### config.mk
export PLATFORM = ihp-sg13g2
export DESIGN_NAME = bcd_to_bin_seq
export DESIGN_NICKNAME = d
export VERILOG_FILES = /design/src/rtl/bcd_pkg.sv /design/src/rtl/bcd_digit_corr.sv /design/src/rtl/bcd_to_bin_seq.sv
export SDC_FILE = /design/constraint.sdc
export NUM_CORES = 1
export LEC_CHECK = 0
export BUFFER_PORTS_ARGS = -buffer_cell sg13g2_buf_4
export CORE_UTILIZATION = 45
export DETAILED_ROUTE_END_ITERATION = 8
export PLACE_DENSITY = 0.68
export SKIP_CTS_REPAIR_TIMING = 1
export SLEW_MARGIN = 20
export SYNTH_ARGS = -nofsm -noshare
export SYNTH_HDL_FRONTEND = slang
export SYNTH_SLANG_ARGS = --single-unit
### constraint.sdc
create_clock -name i_clk -period 2 [get_ports i_clk]
set_input_delay 0.6 -clock i_clk [delete_from_list [all_inputs] [get_ports i_clk]]
set_output_delay 0.6 -clock i_clk [all_outputs]
set_load 0.01 [all_outputs]
### src/rtl/bcd_pkg.sv
// Shared BCD definitions: digit width/limits, converter FSM states, digit validity check.
package bcd_pkg;

  localparam int          BCD_W   = 4;
  localparam logic [3:0]  BCD_MAX = 4'd9;

  typedef enum logic [1:0] {
    IDLE  = 2'd0,
    SHIFT = 2'd1,
    DONE  = 2'd2,
    ERRD  = 2'd3
  } state_t;

  function automatic logic bcd_valid(input logic [BCD_W-1:0] digit);
    return (digit <= BCD_MAX);
  endfunction

endpackage

### src/rtl/bcd_digit_corr.sv
// Reverse double-dabble digit correction: after a right shift, digits >= 8 subtract 3.
module bcd_digit_corr
  import bcd_pkg::*;
(
  input  logic [BCD_W-1:0] i_d,
  output logic [BCD_W-1:0] o_d
);

  assign o_d = (i_d >= 4'd8) ? (i_d - 4'd3) : i_d;

endmodule

### src/rtl/bcd_to_bin_seq.sv
// Sequential BCD-to-binary converter, one reverse double-dabble shift per clock.
// Start/Done handshake; invalid digits short-circuit to a one-cycle error Done.
module bcd_to_bin_seq
  import bcd_pkg::*;
#(
  parameter int NDIGITS = 3,
  parameter int BW      = 10
) (
  input  logic                     i_clk,
  input  logic                     i_rst,
  input  logic                     i_start,
  input  logic [BCD_W*NDIGITS-1:0] i_bcd_in,
  output logic                     o_ready,
  output logic                     o_busy,
  output logic                     o_done,
  output logic [BW-1:0]            o_bin_out,
  output logic                     o_err
);

  localparam int DW = BCD_W * NDIGITS;
  localparam int SW = DW + BW;
  localparam int CW = (BW > 1) ? $clog2(BW) : 1;

  state_t          r_state;
  state_t          w_next;
  logic [SW-1:0]   r_sreg;
  logic [CW-1:0]   r_cnt;
  logic [BW-1:0]   r_bin;
  logic            r_err;

  logic [SW-1:0]   w_shifted;
  logic [SW-1:0]   w_corr;
  logic            w_valid;
  logic            w_last;
  logic            w_accept;

  assign w_shifted = r_sreg >> 1;
  assign w_corr[BW-1:0] = w_shifted[BW-1:0];

  // Digit fields occupy the bits above the binary accumulator.
  for (genvar g = 0; g < NDIGITS; g++) begin : g_corr
    bcd_digit_corr u_corr (
      .i_d (w_shifted[BW + BCD_W*g +: BCD_W]),
      .o_d (w_corr[BW + BCD_W*g +: BCD_W])
    );
  end

  always_comb begin
    w_valid = 1'b1;
    for (int i = 0; i < NDIGITS; i++) begin
      if (!bcd_valid(i_bcd_in[BCD_W*i +: BCD_W])) w_valid = 1'b0;
    end
  end

  assign w_last   = (r_cnt == CW'(BW - 1));
  assign w_accept = (r_state == IDLE) && i_start;

  always_comb begin
    w_next = r_state;
    case (r_state)
      IDLE:    if (i_start) w_next = w_valid ? SHIFT : ERRD;
      SHIFT:   if (w_last) w_next = DONE;
      DONE:    w_next = IDLE;
      ERRD:    w_next = IDLE;
      default: w_next = IDLE;
    endcase
  end

  always_ff @(posedge i_clk) begin
    if (i_rst) begin
      r_state <= IDLE;
      r_sreg  <= '0;
      r_cnt   <= '0;
      r_bin   <= '0;
      r_err   <= 1'b0;
    end else begin
      r_state <= w_next;
      if (w_accept && w_valid) begin
        r_sreg <= {i_bcd_in, {BW{1'b0}}};
        r_cnt  <= '0;
      end else if (w_accept) begin
        r_bin <= '0;
        r_err <= 1'b1;
      end else if (r_state == SHIFT) begin
        r_sreg <= w_corr;
        r_cnt  <= r_cnt + CW'(1);
        if (w_last) begin
          r_bin <= w_corr[BW-1:0];
          r_err <= 1'b0;
        end
      end
    end
  end

  assign o_ready   = (r_state == IDLE);
  assign o_busy    = (r_state != IDLE);
  assign o_done    = (r_state == DONE) || (r_state == ERRD);
  assign o_bin_out = r_bin;
  assign o_err     = r_err;

endmodule

* Word level (Yosys, flattened, before mapping)
Index checks and enable logic that the tools add are counted.
Storage, ports and cells: bits in registers 39, input bits 15, logic and storage cells 58
Operators by class: add/subtract/negate cells 4, $lt $le $gt $ge 6, equality and inequality tests 7, mux-type cells 19, bitwise operators 2, reductions and logical operators 14
Operators by type and width (count):
- 22-bit two-way mux | 3
- 10-bit two-way mux | 3
- 4-bit <= comparator, second input constant | 3
- 4-bit two-way mux | 3
- 4-bit >= comparator, second input constant | 2
- 2-bit nonzero test | 4
- 4-bit by 2-bit subtractor with 4-bit output, second input constant | 2
- 1-bit two-way mux | 6
- 2-bit two-way mux | 3
- 2-bit one-hot mux with 3 select lines | 1
- 2-bit AND reduction | 3
- 4-bit by 1-bit adder with 4-bit output, second input constant | 1
- 2-bit == test, second input constant | 2
- 4-bit == test, second input constant | 1
- 3-bit by 4-bit >= comparator with 1-bit output, second input constant | 1
- 2-bit inequality test, second input constant | 2
- 2-bit OR reduction | 2
- 3-bit by 2-bit subtractor with 4-bit output, second input constant | 1
- 3-bit AND reduction | 1
- 2-bit by 1-bit == test with 1-bit output, second input constant | 1
- 1-bit logical AND | 2
- 2-bit zero test | 1
- 2-bit by 1-bit inequality test with 1-bit output, second input constant | 1
- 1-bit NOT | 2
- 1-bit logical OR | 1

* Longest topological paths before layout
Gate-level depths: netlist of run 1.
word-level depth 7, depth in mapped cells 5, mapped depth without buffers 4

* Cells and area by module
A second synthesis of run 1 with hierarchy kept.
Second synthesis, totals: cell total of the unflattened synthesis 202, area total of the unflattened synthesis 3310.8 sq um
By module, submodules not included:
- bcd_to_bin_seq | instances 1, cells each 178, area an instance 3033.2 sq um
- bcd_digit_corr | instances 3, cells each 8, area an instance 92.5 sq um

* Least setup slack after synthesis of run 1
OpenSTA, ideal clock, no wires.
path type in2reg, start point input port i_bcd_in[6], end point register r_cnt[0], data arrival time 1.332 ns, required time 1.880 ns, path slack 0.548 ns, cell stages on the path 5, path buffers 1, cells stage by stage o21ai_1 -> nand4_1 -> o21ai_1 -> buf_2 -> nor2_1
Between the ends: longest elaborated chain between the ends 5
RTL lines:
- start, declared | line bcd_to_bin_seq.sv:12 | input logic [BCD_W*NDIGITS-1:0] i_bcd_in,
- 4-bit <= comparator | line bcd_pkg.sv:15 | return (digit <= BCD_MAX);
- 1-bit two-way mux (2 in series) | line bcd_to_bin_seq.sv:51 | if (!bcd_valid(i_bcd_in[BCD_W*i +: BCD_W])) w_valid = 1'b0;
- 1-bit logical AND | line bcd_to_bin_seq.sv:78 | if (w_accept && w_valid) begin
- 2-bit OR reduction (no line)
- end signal, assigned | line bcd_to_bin_seq.sv:86 | r_cnt <= r_cnt + CW'(1);
- end, declared | line bcd_to_bin_seq.sv:27 | logic [CW-1:0] r_cnt;
No other way between the ends. A chain may end at the register's enable or synchronous reset.

* Final worst setup path of run 1
start point register r_state[0], end point output port o_ready
Between the ends: longest elaborated chain between the ends 1
RTL lines:
- start, declared | line bcd_to_bin_seq.sv:24 | state_t r_state;
- start signal, assigned | line bcd_to_bin_seq.sv:77 | r_state <= w_next;
- 2-bit zero test | line bcd_to_bin_seq.sv:95 | assign o_ready = (r_state == IDLE);
- end, declared | line bcd_to_bin_seq.sv:13 | output logic o_ready,
No other way between the ends.

==> summary.md, run 1 <==
| Metric | Value |
|---|---|
| Drt via density | `5.72` |
| # Taps | `0` |
| Fin Clk Skew | `5.88 ps` |
| WP data required | `1400 ps` |
| WP data arrival | `1020 ps` |
| Number of max-cap violations | `0` |
| Status | `completed` |
| Final WL | `6430 um` |
| Yosys warnings | `1` |
| Vias in the first global route | `1649` |
| Ant diodes | `0` |
| Part of the cycle the worst path needs | `81.2%` |
| Slew Limit Fails | `0` |
| Max-fanout violation count | `0` |
| CTS tree | `built` |
| Seq/Total Area, Yosys | `52.1%` |
| Die area | `15400 um^2` |
| Cells along the critical path | `nor2_1 > buf_1 > buf_4` |
| Initial antenna violation count | `0` |
| Worst setup EP type | `output port` |
| Count of unique library cells instantiated by Yosys | `25` |
| GRT Total Usage | `6.03%` |
| Core area | `7720 um^2` |
| Worst ir drop on vdd | `0.00343 V` |
| Fin crit period | `1620 ps` |
| Critical path fanouts, max | `7` |
| Clock transition at path regs | `50 ps` |
| RSZ-0062 raised after global routing | `false` |
| Avg Inst Size Synth | `16.5 um^2` |
| Drt pass-1 iters | `4` |
| Cell Area, Placed | `4310 um^2` |
| Tightest Hold Check Type | `flop to flop` |
| Rel. slew slack | `85.5%` |
| Max Buffers Root-to-Sink | `2` |
| Synth Register Bits | `38` |
| Row count | `23` |
| Total number of vias | `1704` |
| Number of hold violations in the final report | `0` |
| Register area | `1860 um^2` |
| Crit path kind | `flop to output port` |
| Fin cells | `298` |
| Routed Antenna Nets | `0` |
| Achievable Freq | `615 MHz` |
| Initial Utilization | `46.3%` |
| Final Setup Violations | `0` |
| IO Pins | `29` |
| Detailed Place HPWL | `5050 um` |
| CTS Buf Count | `9` |
| Die Span X | `124 um` |
| Multi-input gate area | `1570 um^2` |
| H-tree depth | `3` |
| Slowest cell on crit path | `dfrbpq_1` |
| Clk Latency, worst-skew pair | `220 ps` |
| Fin area | `4450 um^2` |
| Clock sinks | `38` |
| PortBufs | `28` |
| WL/cell | `21.6 um` |
| Critical path buffers and inverters | `2` |
| P_leak | `222 nW` |
| First-pass GRT wire length | `10300 um` |
| PwrDens | `345 nW/um^2` |
| Post-Syn Area | `3570 um^2` |
| Share of layout cells above drive strength 1 | `13.4%` |
| Die height | `124 um` |
| Nets@finish | `313` |
| Cells after Synth | `216` |
| Crit path max-delay family | `buffers and inverters` |
| Drt initial violations | `77` |
| Worst-Margin Slew | `363 ps` |
| Final routed DRC violation total | `0` |
| Filler instances | `439` |
| Clock root buffer | `buf_4` |
| Overflow after GRT | `0` |
| Max incr delay on CP | `240 ps` |
| Setup TNS | `0 ps` |
| Final RePlAce weighted congestion | `0.528` |
| Crit path launch type | `flop` |
| Area growth syn-to-layout | `24.5%` |
| Dpl cells | `287` |
| Largest net degree at the start of global routing | `9` |
## state kept, by name, summed over array words and instances, names as in the netlist
| register | count |
|---|---|
| r_sreg | 21 |
| o_bin_out | 10 |
| r_cnt | 4 |
| r_state | 2 |
| o_err | 1 |
## metrics by stage
stage	setup WS [ps]	hold WS (ps)	utilization [%]	power, mW
2_1_floorplan	548	275	-	1.15
3_3_place_gp	311	284	55.8	1.21
3_5_place_dp	297	295	55.8	1.21
4_1_cts	359	306	57.6	1.55
5_1_grt	292	324	57.6	1.60
6_report	375	302	57.6	1.54
## final timing paths
check             start        end  slack (ps)  cells past startpoint
max          r_state[0]    o_ready         380                      3
min           r_sreg[1]  r_sreg[1]         300                      2
max reg2reg  r_state[0]  r_sreg[8]         660                      5
min reg2reg   r_sreg[1]  r_sreg[1]         300                      2
## layout by cell type, fill, tap and decap left out, types with 5 or more instances in the layout
| cell | count |
|---|---|
| a22oi_1 | 8 |
| nand3_1 | 5 |
| a21oi_1 | 24 |
| tiehi | 38 |
| buf_4 | 37 |
| nor2_1 | 9 |
| inv_1 | 7 |
| dfrbpq_1 | 38 |
| and4_1 | 8 |
| and2_1 | 21 |
| nand2_1 | 23 |
| buf_1 | 18 |
| a21o_1 | 10 |
| o21ai_1 | 17 |
## logic make-up (layout without fill, tap and decap cells)
group,count (synthesis),count (layout),synth area share (%)
flops,38,38,52.1
simple gates,88,88,23.2
xor+xnor,8,8,3.25
compound gates,62,62,17.6
other cells,1,38,0.203
buf+inv,19,64,3.66
## worst register-to-register path, stage by stage, from the launching register on
cell	delay [ps]
dfrbpq_1	240
nor2_1	230
nand4_1	190
o21ai_1	350
buf_8	170
a21oi_1	40
## cell usage after synthesis
master / n / area (um^2)
and2_1: 21 / 191
xnor2_1: 4 / 58.1
a22oi_1: 8 / 86.8
and3_1: 4 / 50.8
dfrbpq_1: 38 / 1860
nand3_1: 5 / 45.4
and4_1: 8 / 116
nor2_1: 9 / 65.3
tiehi: 1 / 7.26
nand2b_1: 3 / 27.2
nand2_1: 23 / 167
nor2b_1: 3 / 27.2
nand4_1: 4 / 43.5
nor4_1: 2 / 21.8
buf_1: 13 / 94.3
xor2_1: 4 / 58.1
a21o_1: 10 / 127
o21ai_1: 17 / 154
nor4_2: 1 / 21.8
buf_2: 1 / 9.07
a221oi_1: 3 / 43.5
nor3_1: 3 / 27.2
inv_1: 5 / 27.2
nand3b_1: 2 / 25.4
a21oi_1: 24 / 218
## where the power goes
part | internal, mW | switching [mW]
Combinational | 0.0568 | 0.0820
Clock | 0.168 | 0.168
Sequential | 1.05 | 0.0125
Total | 1.28 | 0.262
## cell type report
type / instances / share of cell area (%)
clock buffer: 9 / 2.94
clock inverter: 2 / 0.245
inverter: 5 / 0.611
multi-input combinational: 158 / 35.4
sequential: 38 / 41.8
tie: 38 / 6.20
timing repair buffer: 48 / 12.8
## metal layers
layer	track usage [%]	vias up	wire length, um
Metal1	-	925	-
Metal2	16.0	726	3390
Metal3	9.01	53	2780
Metal4	0	0	259
Metal5	0	-	0
Power figures use the tool's default switching activity.
==> run 2, diff against run 1 <==
ABC_AREA = 1   (was default)
clock period = 1.7 ns   (was 2 ns; I/O delays follow)
==> summary.md, run 2 <==
| Metric | Value |
|---|---|
| Status | `completed` |
| Launch point of the worst path | `i_bcd_in[1]` |
| Critical path fanouts, max | `7` |
| Most numerous cell in the Yosys netlist | `nand2_1` |
| Top-area cell type share of the netlist area | `52.8%` |
| Crit path launch type | `primary input` |
| Worst reg2reg path depth | `9` |
| First-pass GRT wire length | `10100 um` |
| H-tree depth | `3` |
| Cells after Synth | `234` |
| Crit path max-delay family | `simple AND/OR/NAND/NOR gates` |
| Ant diodes | `0` |
| Die Span X | `124 um` |
| Slew Limit Fails | `0` |
| Avg Inst Size Synth | `15.1 um^2` |
| Total number of vias | `1649` |
| Drt pass-1 iters | `4` |
| Drt via density | `5.19` |
| Fin Clk Skew | `6.13 ps` |
| Final Setup Violations | `0` |
| Commonest cells in the netlist | `nand2_1, dfrbpq_1, nor2b_1` |
| Clock transition at path regs | `40 ps` |
| Detailed Place HPWL | `4780 um` |
| Final WL | `6000 um` |
| Die height | `124 um` |
| WL/cell | `18.9 um` |
| Clock root buffer | `buf_4` |
| Tightest Hold Check Type | `flop to flop` |
| Rel. slew slack | `92.0%` |
| Area growth syn-to-layout | `24.2%` |
| Yosys warnings | `1` |
| Number of max-cap violations | `0` |
| Clk Latency, worst-skew pair | `230 ps` |
| Routed Antenna Nets | `0` |
| Critical path buffers and inverters | `2` |
| R2r setup slk | `510 ps` |
| Core area | `7640 um^2` |
| Setup TNS | `0 ps` |
| WP data arrival | `1390 ps` |
| Max incr delay on CP | `190 ps` |
| Synth Register Bits | `38` |
| Initial antenna violation count | `0` |
| Crit path kind | `primary input to flop` |
| PortBufs | `28` |
| GRT Total Usage | `5.84%` |
| Initial Utilization | `46.2%` |
| RR Endpoint | `r_sreg[10]` |
| Vias in the first global route | `1776` |
| Largest net degree at the start of global routing | `9` |
| Top reg by flops | `r_sreg` |
| Worst ir drop on vdd | `0.00347 V` |
| CTS Buf Count | `9` |
| Max reg flops | `21` |
| Max-fanout violation count | `0` |
| Post-Syn Area | `3530 um^2` |
| Critical Path End | `r_sreg[10]` |
| Worst setup EP type | `flop` |
| Nets@finish | `333` |
| Filler instances | `444` |
| Worst path depth | `10` |
| Drt initial violations | `52` |
| Die area | `15300 um^2` |
| Seq/Total Area, Yosys | `52.8%` |
| RSZ-0062 raised after global routing | `false` |
| Number of hold violations in the final report | `0` |
| PwrDens | `410 nW/um^2` |
| Achievable Freq | `784 MHz` |
| Max Buffers Root-to-Sink | `2` |
| WP data required | `1810 ps` |
| Final RePlAce weighted congestion | `0.485` |
| Final routed DRC violation total | `0` |
| Cells along the critical path | `buf_4 > nor2_1 > nor2b_1 > nor2_1 > nand3_1 > nand2_2 > buf_1 > nor2b_1 > nor2_1 > nor2b_1` |
| Fin crit period | `1280 ps` |
| IO Pins | `29` |
| Count of unique library cells instantiated by Yosys | `23` |
| Worst-Margin Slew | `201 ps` |
| # Taps | `0` |
| Row count | `23` |
| Slowest cell on crit path | `nand3_1` |
| Part of the cycle the worst path needs | `75.1%` |
| CTS tree | `built` |
| Synth area leader | `dfrbpq_1` |
| Overflow after GRT | `0` |
| Commonest non-fill, non-tap cells in the layout | `nand2_1, dfrbpq_1, tiehi` |
| Clock sinks | `38` |
| Hold_ws | `312 ps` |
| Share of layout cells above drive strength 1 | `13.5%` |
| Main area contributors after synthesis | `dfrbpq_1, nand2_1, nor2b_1, a21oi_1, nand3_1` |
| Commonest non-fill, non-tap cell in the layout | `nand2_1` |
| P_leak | `219 nW` |
| Top_reg_cell synth | `dfrbpq_1` |
| R2R Path Start | `r_state[0]` |
[run 2: cell types whose count changed in the layout (fill, tap and decap cells not counted), moves of 8 or more]
cell | previous run | this run
nand2_1 | 23 | 49
nor2b_1 | 3 | 26
and2_1 | 21 | 1
nand3_1 | 5 | 21
o21ai_1 | 17 | 4
nor2_1 | 9 | 21
a21o_1 | 10 | 0
and4_1 | 8 | 0
[run 2: how the worst min path moves through the flow]
stage | start | to | slack, ps | cells after the start
final | r_sreg[1] | r_sreg[1] | 310 | 2
after global routing | o_bin_out[9] | o_bin_out[9] | 330 | 2
after CTS | r_sreg[1] | r_sreg[1] | 320 | 2
after detailed placement | o_bin_out[9] | o_bin_out[9] | 300 | 2
after global placement | o_bin_out[2] | o_bin_out[2] | 300 | 2
after floorplan | r_sreg[1] | r_sreg[1] | 280 | 2
[run 2: final cells by class]
cell class                 instances  area (um^2)  area share, %
inverter                           8         45.4           1.04
timing repair buffer              48          552           12.6
multi-input combinational        175         1510           34.4
clock inverter                     2         10.9          0.248
sequential                        38         1860           42.5
tie                               38          276           6.29
clock buffer                       9          131           2.98
[run 2: power breakdown]
group	total, mW	switching, mW	internal (mW)
Sequential	1.25	0.0113	1.23
Clock	0.399	0.202	0.197
Combinational	0.150	0.0868	0.0635
[run 2: per-layer routing]
metal,global-route usage (%),routed length [um],vias up
Metal2,14.9,3340,705
Metal4,0,57,0
Metal1,-,-,936
Metal3,9.18,2600,8
Metal5,0,0,-
[run 2: tightest hold or removal path, delay by kind of cell (launching register included)]
family,cells,cell delay [ps]
AO/OA/AOI/OAI,1,50
AND/OR/NAND/NOR,1,40
flip-flops,1,180
[run 2: per-stage QoR]
stage                     setup WS [ps]  total power [mW]  util (%)  instance area, um^2  cells
after floorplan                     447              1.35         -                 3800    271
after global placement              196              1.41      55.5                 4240    307
after detailed placement            198              1.41      55.5                 4240    307
after CTS                           434              1.80      57.4                 4380    318
after global routing                303              1.86      57.4                 4380    318
final                               424              1.80      57.4                 4380    318
[run 2: kinds of logic (layout without fill, tap and decap cells)]
group	after synthesis	count (layout)	synth area share, %
AND/OR/NAND/NOR	145	145	34.8
flip-flops	38	38	52.8
AO/OA/AOI/OAI	29	29	7.51
buffers and inverters	20	67	4.37
other	1	38	0.206
XOR/XNOR	1	1	0.411
==> run 3, diff against run 2 <==
PLACE_DENSITY = 0.71   (was 0.68)
clock period = 1.15 ns   (was 1.7 ns; I/O delays follow)
==> summary.md, run 3 (synthesis gave the netlist of run 2 again) <==
| Metric | Value |
|---|---|
| Drt via density | `5.13` |
| Rel. slew slack | `91.9%` |
| Number of max-cap violations | `0` |
| Die area | `15300 um^2` |
| Tightest Hold Check Type | `primary input to flop` |
| Critical path fanouts, max | `7` |
| Die height | `124 um` |
| Share of layout cells above drive strength 1 | `16.9%` |
| Drt initial violations | `68` |
| Max reg flops | `21` |
| Hold_ws | `277 ps` |
| Core area | `7640 um^2` |
| Max Buffers Root-to-Sink | `2` |
| Initial antenna violation count | `0` |
| Fin cells | `331` |
| Vias in the first global route | `1780` |
| Metal4 WL post-DR | `88 um` |
| Fin crit period | `1060 ps` |
| Setup TNS | `0 ps` |
| Hold Path Sink | `r_state[1]` |
| Clock sinks | `38` |
| Commonest non-fill, non-tap cell in the layout | `nand2_1` |
| Final routed DRC violation total | `0` |
| Drt pass-1 iters | `4` |
| CTS tree | `built` |
| P_leak | `209 nW` |
| Clk Latency, worst-skew pair | `220 ps` |
| GRT Total Usage | `6.02%` |
| Final Setup Violations | `0` |
| Overflow after GRT | `0` |
| # Taps | `0` |
| Status | `completed` |
| Number of hold violations in the final report | `0` |
| Detailed Place HPWL | `4870 um` |
| Initial Utilization | `46.2%` |
| Metal2 WL | `3490 um` |
| Utilization after layout | `60.1%` |
| WL/cell | `18.6 um` |
| Routed Antenna Nets | `0` |
| Area growth syn-to-layout | `30.1%` |
| Achievable Freq | `943 MHz` |
| Worst ir drop on vdd | `0.00555 V` |
| H-tree depth | `3` |
| Filler instances | `436` |
| Fin Clk Skew | `3.84 ps` |
| Dpl cells | `320` |
| Worst reg2reg path depth | `8` |
| Nets@finish | `346` |
| Crit path launch type | `flop` |
| Hold Path Stages | `2` |
| WP data required | `1250 ps` |
| RSZ-0062 raised after global routing | `false` |
| Final RePlAce weighted congestion | `0.474` |
| CTS Buf Count | `9` |
| Clock root buffer | `buf_4` |
| Top reg by flops | `r_sreg` |
| R2r setup slk | `90 ps` |
| Tot Pwr | `2.70 mW` |
| Total number of vias | `1699` |
| First-pass GRT wire length | `10500 um` |
| Critical hold path startpoint | `i_rst` |
| IO Pins | `29` |
| Clock transition at path regs | `40 ps` |
| R2R Path Start | `r_cnt[1]` |
| Final WL | `6150 um` |
| Ant diodes | `0` |
| Largest net degree at the start of global routing | `9` |
| Metal3 Wirelength | `2570 um` |
| Part of the cycle the worst path needs | `92.2%` |
| RR Endpoint | `o_bin_out[1]` |
| Worst-Margin Slew | `204 ps` |
| Crit path kind | `flop to flop` |
| PwrDens | `588 nW/um^2` |
| Max-fanout violation count | `0` |
| Worst setup EP type | `flop` |
| Row count | `23` |
| Commonest non-fill, non-tap cells in the layout | `nand2_1, dfrbpq_1, tiehi` |
| WP data arrival | `1160 ps` |
| Die Span X | `124 um` |
| PortBufs | `28` |
| Slew Limit Fails | `0` |
run 3: worst max-delay path by stage:
stage                     start            to  slack (ps)  cells past startpoint
floorplan           i_bcd_in[6]    r_sreg[14]          60                      9
global placement    i_bcd_in[6]      r_cnt[0]         -80                      9
detailed placement  i_bcd_in[6]      r_cnt[1]         -80                      9
CTS                  r_state[0]      r_cnt[3]          -3                      7
global route           r_cnt[1]  o_bin_out[8]           4                      8
finish                 r_cnt[1]  o_bin_out[1]          90                      8
run 3: through the flow:
| stage | setup slack [ps] | instance area, um^2 |
|---|---|---|
| after detailed placement | -77.5 | 4440 |
| after CTS | -3.09 | 4580 |
| final | 90.0 | 4590 |
| after floorplan | 62.0 | 3800 |
| after global placement | -77.3 | 4440 |
| after global routing | 3.67 | 4590 |
run 3: area by class of cell:
cell class	instances	area (um^2)	area share [%]
clock inverters	2	10.9	0.237
inverters	8	49.0	1.07
clock buffers	9	131	2.84
repair buffers	61	751	16.4
tie cells	38	276	6.01
multi-input cells	175	1510	33.0
flip-flops and latches	38	1860	40.5
run 3: metal layers:
metal   vias up  GRT usage, %  share of wire (%)
Metal1      959             -                  -
Metal2      724          16.3                 57
Metal3       16          8.75                 42
Metal4        0             0                1.4
Metal5        -             0                  0
run 3: power breakdown:
part	switching [mW]	internal, mW
Combinational	0.140	0.136
Clock	0.291	0.292
Sequential	0.0159	1.82
Total	0.447	2.25
run 3: worst max-delay path, cell delays in order, from the launching register on:
cell and delay, ps:
dfrbpq_1 190, inv_1 60, nand3_1 110, nor2_1 100, nand2_1 90, buf_2 130, buf_1 130, nand3_1 70
a21oi_1 70
